--- config.mk ---
export PLATFORM = ihp-sg13g2
export DESIGN_NAME = oc_chipmon_drp_scheduler
export DESIGN_NICKNAME = d
export VERILOG_FILES = /design/src/rtl/oclib_pkg.sv /design/src/rtl/oc_chipmon_poll_timer.sv /design/src/rtl/oc_chipmon_drp_scheduler.sv
export SDC_FILE = /design/constraint.sdc
export NUM_CORES = 1
export LEC_CHECK = 0
export BUFFER_PORTS_ARGS = -buffer_cell sg13g2_buf_2
export CORE_ASPECT_RATIO = 0.75
export CORE_MARGIN = 20
export CORE_UTILIZATION = 48
export CTS_CLUSTER_SIZE = 6
export DETAILED_ROUTE_END_ITERATION = 6
export PLACE_DENSITY = 0.76
export SLEW_MARGIN = 20
export SYNTH_ARGS = -nofsm -noshare
export SYNTH_HDL_FRONTEND = slang
export SYNTH_SLANG_ARGS = --single-unit
--- constraint.sdc ---
create_clock -name clock -period 3.5 [get_ports clock]
set_clock_uncertainty 0.1 [all_clocks]
set_input_delay 0.35 -clock clock [delete_from_list [all_inputs] [get_ports clock]]
set_output_delay 0.35 -clock clock [all_outputs]
set_load 0.05 [all_outputs]
--- src/rtl/oclib_pkg.sv ---
// Shared DRP bus types plus chip-monitor register addresses, bus-owner tags and
// helpers used by the DRP scheduler.
package oclib_pkg;

  typedef struct packed {
    logic        enable;
    logic [7:0]  address;
    logic        write;
    logic [15:0] wdata;
  } drp_s;

  typedef struct packed {
    logic        ready;
    logic [15:0] rdata;
  } drp_fb_s;

  localparam logic [7:0] ChipMonDrpAddrTemp    = 8'h00;
  localparam logic [7:0] ChipMonDrpAddrVccInt  = 8'h01;
  localparam logic [7:0] ChipMonDrpAddrVccAux  = 8'h02;
  localparam logic [7:0] ChipMonDrpAddrVccBram = 8'h06;

  localparam logic [15:0] ChipMonAbortData = 16'hFFFF;

  typedef enum logic {OwnerHost, OwnerPoll} chipmon_drp_owner_e;

  typedef enum logic {StIdle, StWait} chipmon_drp_state_e;

  // Poll round order: temp, vccInt, vccAux, vccBram.
  function automatic logic [7:0] chipmon_poll_addr(input logic [1:0] idx);
    case (idx)
      2'd0:    return ChipMonDrpAddrTemp;
      2'd1:    return ChipMonDrpAddrVccInt;
      2'd2:    return ChipMonDrpAddrVccAux;
      default: return ChipMonDrpAddrVccBram;
    endcase
  endfunction

  function automatic logic [7:0] sat_inc8(input logic [7:0] v);
    return (v == 8'hFF) ? v : v + 8'd1;
  endfunction

endpackage

--- src/rtl/oc_chipmon_poll_timer.sv ---
// Free-running down-counter that emits a 1-cycle tick every PollCycles clocks.
module oc_chipmon_poll_timer
  import oclib_pkg::*;
#(
  parameter int unsigned PollCycles = 100_000
) (
  input  logic clock_i,
  input  logic reset_i,
  output logic tick_o
);

  localparam int unsigned CntW = $clog2(PollCycles);
  localparam logic [CntW-1:0] CntLoad = CntW'(PollCycles - 1);

  logic [CntW-1:0] cnt_q, cnt_d;

  always_comb begin
    cnt_d = (cnt_q == '0) ? CntLoad : cnt_q - 1'b1;
  end

  always_ff @(posedge clock_i or posedge reset_i) begin
    if (reset_i) cnt_q <= CntLoad;
    else         cnt_q <= cnt_d;
  end

  assign tick_o = (cnt_q == '0);

endmodule

--- src/rtl/oc_chipmon_drp_scheduler.sv ---
// Arbitrates the chip-monitor DRP port between host requests and a periodic sensor
// poller, with one transaction in flight and a per-transaction timeout.
module oc_chipmon_drp_scheduler
  import oclib_pkg::*;
#(
  parameter int unsigned ClockHz       = 100_000_000,
  parameter int unsigned PollPeriodUs  = 1000,
  parameter int unsigned TimeoutCycles = 255
) (
  input  logic        clock,
  input  logic        reset,
  input  drp_s        hostDrp,
  output drp_fb_s     hostDrpFb,
  output drp_s        drp,
  input  drp_fb_s     drpFb,
  input  logic        pollEnable,
  output logic [15:0] temp,
  output logic [15:0] vccInt,
  output logic [15:0] vccAux,
  output logic [15:0] vccBram,
  output logic        sensorValid,
  output logic        pollDone,
  output logic [7:0]  timeoutCount,
  output logic        protocolError
);

  localparam int unsigned PollCycles  = (ClockHz / 1_000_000) * PollPeriodUs;
  localparam logic [15:0] TimeoutLoad = 16'(TimeoutCycles - 1);

  chipmon_drp_state_e state_q, state_d;
  chipmon_drp_owner_e owner_q, owner_d;

  logic              host_pend_q, host_pend_d;
  logic [7:0]        host_addr_q, host_addr_d;
  logic              host_write_q, host_write_d;
  logic [15:0]       host_wdata_q, host_wdata_d;
  logic [7:0]        drp_addr_q, drp_addr_d;
  logic              drp_write_q, drp_write_d;
  logic [15:0]       drp_wdata_q, drp_wdata_d;
  logic              drp_en;
  logic [15:0]       tmo_q, tmo_d;
  logic              round_q, round_d;
  logic [1:0]        idx_q, idx_d;
  logic              poll_pend_q, poll_pend_d;
  logic [3:0][15:0]  sens_q, sens_d;
  logic              valid_q, valid_d;
  logic              done_q, done_d;
  logic [7:0]        tcount_q, tcount_d;
  logic              perr_q, perr_d;
  drp_fb_s           hfb_q, hfb_d;
  logic              finish_poll;
  logic              tick;

  oc_chipmon_poll_timer #(
    .PollCycles(PollCycles)
  ) u_poll_timer (
    .clock_i(clock),
    .reset_i(reset),
    .tick_o (tick)
  );

  always_comb begin
    state_d      = state_q;
    owner_d      = owner_q;
    host_pend_d  = host_pend_q;
    host_addr_d  = host_addr_q;
    host_write_d = host_write_q;
    host_wdata_d = host_wdata_q;
    drp_addr_d   = drp_addr_q;
    drp_write_d  = drp_write_q;
    drp_wdata_d  = drp_wdata_q;
    drp_en       = 1'b0;
    tmo_d        = tmo_q;
    round_d      = round_q;
    idx_d        = idx_q;
    poll_pend_d  = poll_pend_q;
    sens_d       = sens_q;
    valid_d      = valid_q;
    done_d       = 1'b0;
    tcount_d     = tcount_q;
    perr_d       = perr_q;
    hfb_d        = '0;
    finish_poll  = 1'b0;

    // A host request is still outstanding until its response has been returned.
    if (hostDrp.enable) begin
      if (host_pend_q || (state_q == StWait && owner_q == OwnerHost)) begin
        perr_d = 1'b1;
      end else begin
        host_pend_d  = 1'b1;
        host_addr_d  = hostDrp.address;
        host_write_d = hostDrp.write;
        host_wdata_d = hostDrp.wdata;
      end
    end

    if (tick && pollEnable && !round_q) begin
      round_d     = 1'b1;
      idx_d       = 2'd0;
      poll_pend_d = 1'b1;
    end

    case (state_q)
      StIdle: begin
        if (host_pend_q) begin
          drp_en      = 1'b1;
          owner_d     = OwnerHost;
          host_pend_d = 1'b0;
          drp_addr_d  = host_addr_q;
          drp_write_d = host_write_q;
          drp_wdata_d = host_wdata_q;
          tmo_d       = TimeoutLoad;
          state_d     = StWait;
        end else if (poll_pend_q) begin
          drp_en      = 1'b1;
          owner_d     = OwnerPoll;
          poll_pend_d = 1'b0;
          drp_addr_d  = chipmon_poll_addr(idx_q);
          drp_write_d = 1'b0;
          drp_wdata_d = 16'h0000;
          tmo_d       = TimeoutLoad;
          state_d     = StWait;
        end
      end
      StWait: begin
        if (drpFb.ready) begin
          state_d = StIdle;
          if (owner_q == OwnerHost) begin
            hfb_d = '{ready: 1'b1, rdata: drpFb.rdata};
          end else begin
            sens_d[idx_q] = drpFb.rdata;
            finish_poll   = 1'b1;
          end
        end else if (tmo_q == 16'd0) begin
          state_d  = StIdle;
          tcount_d = sat_inc8(tcount_q);
          if (owner_q == OwnerHost) hfb_d = '{ready: 1'b1, rdata: ChipMonAbortData};
          else                      finish_poll = 1'b1;
        end else begin
          tmo_d = tmo_q - 16'd1;
        end
      end
      default: state_d = StIdle;
    endcase

    if (finish_poll) begin
      if (idx_q == 2'd3) begin
        round_d = 1'b0;
        done_d  = 1'b1;
        valid_d = 1'b1;
      end else begin
        idx_d       = idx_q + 2'd1;
        poll_pend_d = 1'b1;
      end
    end
  end

  always_ff @(posedge clock or posedge reset) begin
    if (reset) begin
      state_q      <= StIdle;
      owner_q      <= OwnerHost;
      host_pend_q  <= 1'b0;
      host_addr_q  <= '0;
      host_write_q <= 1'b0;
      host_wdata_q <= '0;
      drp_addr_q   <= '0;
      drp_write_q  <= 1'b0;
      drp_wdata_q  <= '0;
      tmo_q        <= '0;
      round_q      <= 1'b0;
      idx_q        <= '0;
      poll_pend_q  <= 1'b0;
      sens_q       <= '0;
      valid_q      <= 1'b0;
      done_q       <= 1'b0;
      tcount_q     <= '0;
      perr_q       <= 1'b0;
      hfb_q        <= '0;
    end else begin
      state_q      <= state_d;
      owner_q      <= owner_d;
      host_pend_q  <= host_pend_d;
      host_addr_q  <= host_addr_d;
      host_write_q <= host_write_d;
      host_wdata_q <= host_wdata_d;
      drp_addr_q   <= drp_addr_d;
      drp_write_q  <= drp_write_d;
      drp_wdata_q  <= drp_wdata_d;
      tmo_q        <= tmo_d;
      round_q      <= round_d;
      idx_q        <= idx_d;
      poll_pend_q  <= poll_pend_d;
      sens_q       <= sens_d;
      valid_q      <= valid_d;
      done_q       <= done_d;
      tcount_q     <= tcount_d;
      perr_q       <= perr_d;
      hfb_q        <= hfb_d;
    end
  end

  // Address/data come from the next-state view so the grant cycle already shows them.
  assign drp           = '{enable: drp_en, address: drp_addr_d, write: drp_write_d, wdata: drp_wdata_d};
  assign hostDrpFb     = hfb_q;
  assign temp          = sens_q[0];
  assign vccInt        = sens_q[1];
  assign vccAux        = sens_q[2];
  assign vccBram       = sens_q[3];
  assign sensorValid   = valid_q;
  assign pollDone      = done_q;
  assign timeoutCount  = tcount_q;
  assign protocolError = perr_q;

endmodule

==> reports/qor.txt, run 1 <==
run status -> complete, but fails checks
violated checks -> max-fanout violations
Synth cell types -> 38
clock period minus final worst setup slack -> 2300 ps
clk root buf -> buf_8
sequential fraction of the synthesis area -> 64.3%
post-synthesis share of cell area spent on xor and xnor gates -> 1.99%
compound-gate portion of the synthesized area -> 6.99%
sum of net half-perimeters after detailed placement -> 21.7 mm
critical-path cell list -> buf_1 -> buf_1 -> nor2_1 -> buf_1 -> buf_1 -> a22oi_1 -> inv_1 -> buf_2
Die ar. -> 44200 sq um
core area -> 28100 sq um
number of top-level design ports -> 164
proportion of synthesized area in mux cells -> 12.0%
largest family of logic cells by synthesized area -> multiplexers
kind of critical path -> reg2out
internal power summed over all cells -> 5.85 mW
worst-case hold slack -> 71.5 ps
via/cell ratio -> 6.36
DRC errors left -> 0
# nets final -> 890
post-synth top area share -> 64.3%
post-placement worst setup slack -> 1480 ps
worst relative slew slack -> 84.5%
Switching Power -> 2.48 mW
register-to-register setup slack -> 1410 ps
Worst Min Path Start -> hostDrp[16]
most instantiated library cell after synthesis -> dfrbpq_1
Area Overhead vs Synth -> 22.0%
simple-gate share of the synthesized area -> 9.58%
Final ANT Viol Nets -> 0
kind of start point of the critical path -> register
number of global-route vias before repair -> 5756
Cells on Worst Hold Path -> 2
number of cells upsized or downsized after cts -> 0
total via count in the routed design -> 5421
R2R cell count -> 8
Post-CTS Setup Bufs -> 0
number of failing hold endpoints at the final stage -> 0
CP top delay family -> buffers and inverters
number of endpoints failing setup at the final stage -> 0
max-slew violations -> 0
power density over cell area -> 493 nW/um^2
achievable clock frequency -> 0.436 GHz
TritonCTS clock tree -> built
transition time at the pin with the least slew margin -> 390 ps
dominant cells by area after synthesis -> dfrbpq_1, mux2_1, a22oi_1
combinational fraction of design power -> 27.9%
remaining global-route overflow -> 0
Worst Hold Endpoint -> host_write_q$_DFFE_PP0P_
kind of end point of the critical path -> primary output
dominant cell type by count on the critical path -> buf_1
required time of the worst setup path -> 3050 ps
setup TNS -> 0 ps
initial core utilization -> 49.3%
ranking of synthesized cells by instance count -> dfrbpq_1, mux2_1, inv_1, a22oi_1, nor2_1
number of port buffers -> 163
row count -> 38
unrepaired setup endpoints after global routing -> no
Max Buffers Root-to-Sink -> 3
Sw Share -> 29.8%
detailed-router iteration count before antenna repair -> 5
number of H-tree levels -> 5
number of tapcells -> 0
post-layout util -> 60.1%
total power -> 8.34 mW
Leakage -> 837 nW
relative contribution of sequential cells to total power -> 47.9%
yosys warns -> 1
hold crit path type -> in2reg
TritonCTS Buffers -> 49
peak fanout along the critical path -> 8
clock transition time at the flip-flop clock pins of the worst setup and hold paths -> 30 ps
number of max-fanout violations in the final report -> 1
antenna diode count -> 0
WL per Instance -> 33.1 um
Primary FF master, synth -> dfrbpq_1
latest clock arrival within the worst-skew pair -> 370 ps
RePlAce Congestion -> 0.558
# Max-Cap Violations -> 0
count of hold buffers inserted by post-cts repair -> 0
final critical-path setup slack -> 1200 ps
WP data arrival -> 1850 ps
count of state elements after synthesis -> 182
width of the die -> 236 um
number of instances in the synthesized netlist -> 606
netlist area before placement -> 13900 sq um
Post-Syn Nets -> 652
clock sink count -> 182
peak ir drop on the vdd network -> 9.21 mV
WP buf/inv -> 6
vertical extent of the die -> 187 um
total length of routed wires -> 28.2 mm
largest net degree at the start of global routing -> 17
period utilisation layout -> 65.6%
share of power burned in the clock network -> 24.2%
number of antenna violations at the first check in global routing -> 0
average footprint of a synthesized cell -> 22.9 sq um
cell type contributing the most total cell area after synthesis -> dfrbpq_1
longest individual stage delay on the worst path -> 210 ps
share of cells above drive strength 1 -> 28.9%
launching point of the worst reg2reg path -> tmo_q[0]$_DFFE_PP0P_
DRT iter0 DRCs -> 283
CP max-delay cell -> dfrbpq_1
RR Endpoint -> tmo_q[15]$_DFFE_PP0P_
global-route wire length before repair -> 42.7 mm
global-route total usage across every layer -> 8.25%
## registers in the layout (all words and copies together) (netlist names), 2 cells and up
name,count
timeoutCount,8
u_poll_timer.cnt_q,17
vccBram,16
vccAux,16
host_addr_q,8
temp,16
tmo_q,16
drp_addr_q,8
idx_q,2
drp_wdata_q,16
host_wdata_q,16
hostDrpFb,17
vccInt,16
## routing by layer
| metal | up-vias | global-route usage [%] | wire [um] |
|---|---|---|---|
| Metal2 | 2608 | 19.6 | 14400 |
| Metal5 | - | 0 | 6 |
| Metal3 | 95 | 13.9 | 13400 |
| Metal4 | 2 | 0 | 432 |
| Metal1 | 2716 | - | - |
## layout make-up
type / instances / area, sq um
sequential: 182 / 8920
clock inverter: 10 / 54.4
timing repair buffer: 225 / 1930
fill: 1348 / 11200
inverter: 47 / 265
clock buffer: 49 / 1500
multi-input combinational: 339 / 4240
## worst max path at each step
stage	slack, ps	endpoint	from	cells past startpoint
after detailed placement	1480	tmo_q[3]$_DFFE_PP0P_	tmo_q[0]$_DFFE_PP0P_	7
after floorplan	1270	drp_addr_q[0]$_DFF_PP0_	reset	1
after global routing	1070	drp[2]	state_q$_DFF_PP0_	8
after CTS	1200	drp[2]	state_q$_DFF_PP0_	8
after global placement	1590	tmo_q[4]$_DFFE_PP0P_	tmo_q[0]$_DFFE_PP0P_	7
final	1200	drp[2]	state_q$_DFF_PP0_	8
## power by group through the flow
stage | combinational [mW] | clock (mW) | sequential, mW
after global placement | 2.29 | 0 | 3.97
after detailed placement | 2.34 | 0 | 4.01
after CTS | 2.35 | 2.03 | 3.99
after floorplan | 1.12 | 0 | 4.51
final | 2.33 | 2.02 | 3.99
after global routing | 2.47 | 2.11 | 4.03
## per-stage QoR
step                cell area (sq um)  std cells
detailed placement              15400        793
global placement                15400        793
floorplan                       13900        606
CTS                             16900        852
finish                          16900        852
global route                    16900        852
## layout by cell type, fill, tap and decap left out, drive strengths merged, types with 5 or more instances in the layout
| cell type | netlist | final |
|---|---|---|
| a21oi | 27 | 27 |
| nand4 | 9 | 9 |
| nor4 | 11 | 11 |
| xor2 | 7 | 7 |
| and2 | 5 | 5 |
| inv | 47 | 57 |
| buf | 37 | 274 |
| xnor2 | 12 | 12 |
| mux2 | 92 | 92 |
| o21ai | 23 | 23 |
| nor2 | 38 | 38 |
| nand2 | 22 | 22 |
| nand2b | 8 | 8 |
| a22oi | 32 | 32 |
| nand3 | 11 | 11 |
| nor3 | 18 | 18 |
| a21o | 9 | 9 |
| dfrbpq | 182 | 182 |
## cell families after synthesis
logic type / count (synthesis)
XOR/XNOR: 19
buffers and inverters: 85
flip-flops: 182
AO/OA/AOI/OAI: 91
multiplexers: 92
AND/OR/NAND/NOR: 137
No activity file was read; power rests on OpenSTA's default activity.
==> run 2, diff against run 1 <==
- PLACE_DENSITY: 0.76 -> 0.73
- clock period: 3.5 -> 2.2 ns (I/O delays scaled with it)
==> run 2 against run 1 <==
Effect of this change: the flow still finishes with violations (max-fanout violations); global-route usage up 0.23 points; combinational power up 61%; first-iteration DRC count up 12%; via count up 2.1%; clock-buffer cell count unchanged; worst setup slack worse by 970 ps; largest cell class unchanged; largest power group unchanged.
==> reports/qor.txt, run 2 (same netlist as run 1, synthesis figures left out) <==
Post-CTS Setup Bufs -> 0
longest individual stage delay on the worst path -> 350 ps
relative contribution of sequential cells to total power -> 47.7%
WL per Instance -> 31.8 um
CP top delay family -> buffers and inverters
most common library cell in the layout ignoring fill and taps -> dfrbpq_1
achievable clock frequency -> 0.509 GHz
initial core utilization -> 49.3%
clock transition time at the flip-flop clock pins of the worst setup and hold paths -> 30 ps
dominant cell type by count on the critical path -> buf_1
global-route wire length before repair -> 43.9 mm
launching point of the worst reg2reg path -> tmo_q[0]$_DFFE_PP0P_
# nets final -> 937
sum of net half-perimeters after detailed placement -> 21.4 mm
max-slew violations -> 0
Max Buffers Root-to-Sink -> 3
combinational fraction of design power -> 28.1%
setup TNS -> 0 ps
remaining global-route overflow -> 0
global-route track usage on Metal2 -> 21.0%
number of antenna violations at the first check in global routing -> 0
post-placement worst setup slack -> 531 ps
WP buf/inv -> 4
number of endpoints failing setup at the final stage -> 0
most frequent cells in the layout -> dfrbpq_1, buf_2, mux2_1, buf_1, inv_1
run status -> complete, but fails checks
kind of start point of the critical path -> register
Die ar. -> 44200 sq um
number of H-tree levels -> 5
antenna diode count -> 0
detailed-router iteration count before antenna repair -> 5
number of top-level design ports -> 164
unrepaired setup endpoints after global routing -> no
Sw Share -> 29.7%
number of global-route vias before repair -> 5927
share of power burned in the clock network -> 24.2%
core area -> 28100 sq um
number of max-fanout violations in the final report -> 1
largest net degree at the start of global routing -> 17
vertical extent of the die -> 187 um
critical-path cell list -> o21ai_1 -> buf_1 -> buf_1 -> a22oi_1 -> inv_1 -> buf_2
final critical-path setup slack -> 235 ps
share of cells above drive strength 1 -> 27.7%
TritonCTS clock tree -> built
width of the die -> 236 um
internal power summed over all cells -> 9.35 mW
clk root buf -> buf_8
via/cell ratio -> 6.16
hold crit path type -> in2async
RR Endpoint -> timeoutCount[6]$_DFFE_PP0P_
worst relative slew slack -> 83.4%
CP max-delay cell -> o21ai_1
Final ANT Viol Nets -> 0
busiest layer in global routing -> Metal2
clock period minus final worst setup slack -> 1960 ps
register-to-register setup slack -> 470 ps
R2R cell count -> 6
number of port buffers -> 163
Area Overhead vs Synth -> 27.3%
kind of critical path -> reg2out
WP data arrival -> 1640 ps
instance area after placement -> 15400 sq um
RePlAce Congestion -> 0.541
Switching Power -> 3.95 mW
transition time at the pin with the least slew margin -> 415 ps
TritonCTS Buffers -> 49
global-route total usage across every layer -> 8.48%
global routing Metal4 resource utilization -> 0.116%
DRC errors left -> 0
DRT iter0 DRCs -> 318
number of cells upsized or downsized after cts -> 0
# Max-Cap Violations -> 0
power density over cell area -> 753 nW/um^2
area of all placed cells without fillers -> 17700 sq um
peak fanout along the critical path -> 7
total via count in the routed design -> 5537
clock sink count -> 182
latest clock arrival within the worst-skew pair -> 370 ps
required time of the worst setup path -> 1880 ps
Metal3 track demand over resource -> 13.5%
row count -> 38
number of tapcells -> 0
peak ir drop on the vdd network -> 9.82 mV
violated checks -> max-fanout violations
kind of end point of the critical path -> primary output
total length of routed wires -> 28.5 mm
number of failing hold endpoints at the final stage -> 0
period utilisation layout -> 89.3%
Leakage -> 813 nW
[run 2: changes by cell type in the layout (fill, tap and decap cells not counted), sizes merged]
cell         delta
dlygate4sd3    +43
buf             +4
[run 2: layer usage]
layer / wire length (um) / share of wire, % / vias to the layer above
Metal1: - / - / 2817
Metal2: 15400 / 54 / 2604
Metal3: 12600 / 44 / 116
Metal4: 601 / 2.1 / 0
Metal5: 0 / 0 / -
[run 2: power by group through the flow]
stage | registers, mW | logic (mW) | clock network (mW)
2_1_floorplan | 7.18 | 1.78 | 0
3_3_place_gp | 6.34 | 3.63 | 0
3_5_place_dp | 6.37 | 3.69 | 0
4_1_cts | 6.34 | 3.77 | 3.24
5_1_grt | 6.42 | 3.97 | 3.39
6_report | 6.34 | 3.74 | 3.22
[run 2: per-stage QoR]
stage	util, %	std cells	hold slack [ps]	power, mW
floorplan	-	606	153	8.96
global placement	54.7	797	167	9.97
detailed placement	54.7	797	170	10.1
CTS	62.8	899	13.5	13.4
global route	62.8	899	14.3	13.8
finish	62.8	899	23.6	13.3
[run 2: repair_timing]
action | 4_1_cts | 5_1_grt
hold buffers | 43 | 0
hold endpoints to repair | 92 | 0
endpoints found under the setup margin | 0 | 0
[run 2: how the worst max path moves through the flow]
stage	start	end	slack, ps	cells after the start
floorplan	reset	drp_addr_q[0]$_DFF_PP0_	100	1
global placement	tmo_q[0]$_DFFE_PP0P_	timeoutCount[6]$_DFFE_PP0P_	580	6
detailed placement	tmo_q[0]$_DFFE_PP0P_	timeoutCount[3]$_DFFE_PP0P_	530	6
CTS	state_q$_DFF_PP0_	drp[23]	200	6
global route	state_q$_DFF_PP0_	drp[23]	80	6
finish	poll_pend_q$_DFF_PP0_	drp[23]	240	6
[run 2: cell type report]
class | instances | area [sq um]
clock inverters | 10 | 54.4
repair buffers | 272 | 2670
flip-flops and latches | 182 | 8920
inverters | 47 | 265
multi-input cells | 339 | 4240
fillers | 1265 | 10500
clock buffers | 49 | 1500
==> run 3, diff against run 2 <==
- MAX_ROUTING_LAYER: unset -> Metal4
- SKIP_CTS_REPAIR_TIMING: unset -> 1
==> run 3 against run 2 <==
Effect of this change: the flow still finishes with violations (max-fanout violations); utilization unchanged; combinational power about the same; wire length increased by 0.56%; worst hold slack got worse by 0.94 ps; largest cell class unchanged.
==> reports/qor.txt, run 3 (same netlist as run 1, synthesis figures left out) <==
run status -> complete, but fails checks
violated checks -> max-fanout violations
launching point of the worst reg2reg path -> tmo_q[0]$_DFFE_PP0P_
kind of start point of the critical path -> register
Final ANT Viol Nets -> 0
total via count in the routed design -> 5554
required time of the worst setup path -> 1880 ps
post-placement worst setup slack -> 531 ps
most frequent cells in the layout -> dfrbpq_1, buf_2, mux2_1, buf_1, inv_1
RePlAce Congestion -> 0.674
row count -> 38
clock sink count -> 182
Switching Power -> 3.94 mW
via/cell ratio -> 6.18
number of top-level design ports -> 164
latest clock arrival within the worst-skew pair -> 370 ps
clock period minus final worst setup slack -> 1970 ps
clk root buf -> buf_8
clock transition time at the flip-flop clock pins of the worst setup and hold paths -> 30 ps
DRT iter0 DRCs -> 316
RR Endpoint -> timeoutCount[6]$_DFFE_PP0P_
TritonCTS clock tree -> built
# Max-Cap Violations -> 0
# nets final -> 937
initial core utilization -> 49.3%
Leakage -> 813 nW
sum of net half-perimeters after detailed placement -> 21.4 mm
number of failing hold endpoints at the final stage -> 0
number of tapcells -> 0
R2R cell count -> 6
remaining global-route overflow -> 0
final critical-path setup slack -> 232 ps
max-slew violations -> 0
global-route total usage across every layer -> 11.3%
relative contribution of sequential cells to total power -> 47.7%
period utilisation layout -> 89.4%
register-to-register setup slack -> 470 ps
worst relative slew slack -> 84.0%
global-route wire length before repair -> 42.5 mm
number of global-route vias before repair -> 5768
total length of routed wires -> 28.7 mm
share of power burned in the clock network -> 24.2%
TritonCTS Buffers -> 49
internal power summed over all cells -> 9.35 mW
Max Buffers Root-to-Sink -> 3
post-layout util -> 62.8%
core area -> 28100 sq um
width of the die -> 236 um
most common library cell in the layout ignoring fill and taps -> dfrbpq_1
kind of end point of the critical path -> primary output
total power -> 13.3 mW
number of H-tree levels -> 5
DRC errors left -> 0
kind of critical path -> reg2out
unrepaired setup endpoints after global routing -> no
number of max-fanout violations in the final report -> 1
Die ar. -> 44200 sq um
Area Overhead vs Synth -> 27.3%
achievable clock frequency -> 0.508 GHz
WL per Instance -> 31.9 um
peak fanout along the critical path -> 8
combinational fraction of design power -> 28.1%
number of port buffers -> 163
vertical extent of the die -> 187 um
antenna diode count -> 0
power density over cell area -> 753 nW/um^2
share of cells above drive strength 1 -> 27.7%
WP data arrival -> 1650 ps
Sw Share -> 29.6%
peak ir drop on the vdd network -> 9.83 mV
setup TNS -> 0 ps
hold crit path type -> in2async
transition time at the pin with the least slew margin -> 402 ps
number of endpoints failing setup at the final stage -> 0
number of antenna violations at the first check in global routing -> 0
detailed-router iteration count before antenna repair -> 5
largest net degree at the start of global routing -> 17
==> run 3: cell counts in the layout (fill, tap and decap cells not counted) <==
No cell type changed its count.
==> run 3: stage by stage <==
stage                     area, sq um  hold WS (ps)  instances
after CTS                       17000         -82.9        856
after floorplan                 13900           153        606
after detailed placement        15400           170        797
final                           17700          22.6        899
after global routing            17700          18.7        899
after global placement          15400           167        797
==> run 3: worst max path at each step <==
stage / from / end / cells after the start
floorplan: reset / drp_addr_q[0]$_DFF_PP0_ / 1
detailed placement: tmo_q[0]$_DFFE_PP0P_ / timeoutCount[3]$_DFFE_PP0P_ / 6
CTS: state_q$_DFF_PP0_ / drp[23] / 6
global placement: tmo_q[0]$_DFFE_PP0P_ / timeoutCount[6]$_DFFE_PP0P_ / 6
finish: state_q$_DFF_PP0_ / drp[23] / 6
global route: state_q$_DFF_PP0_ / drp[23] / 6
==> run 3: power by group through the flow <==
| stage | Sequential, mW | Combinational [mW] | Clock, mW |
|---|---|---|---|
| finish | 6.34 | 3.74 | 3.22 |
| global route | 6.42 | 3.97 | 3.39 |
| CTS | 6.34 | 3.72 | 3.24 |
| detailed placement | 6.37 | 3.69 | 0 |
| global placement | 6.34 | 3.63 | 0 |
| floorplan | 7.18 | 1.78 | 0 |
==> run 3: critical path, cell delays in order, from the launching register on <==
cell and delay [ps]:
dfrbpq_1 230, buf_1 150, nor2_1 300, buf_1 260, a22oi_1 110, inv_1 80
buf_2 160
==> run 3: final cells by class <==
| cell class | count | area (sq um) |
|---|---|---|
| Clock buffer | 49 | 1500 |
| Clock inverter | 10 | 54.4 |
| Fill cell | 1265 | 10500 |
| Inverter | 47 | 265 |
| Multi-Input combinational cell | 339 | 4240 |
| Sequential cell | 182 | 8920 |
| Timing Repair Buffer | 272 | 2670 |
==> run 3: routing by layer <==
metal | GRT usage, % | wire length (um) | vias to the layer above
Metal1 | - | - | 2817
Metal2 | 19.9 | 15400 | 2614
Metal3 | 13.4 | 12600 | 123
Metal4 | 0.193 | 667 | 0
Metal5 | - | 0 | -
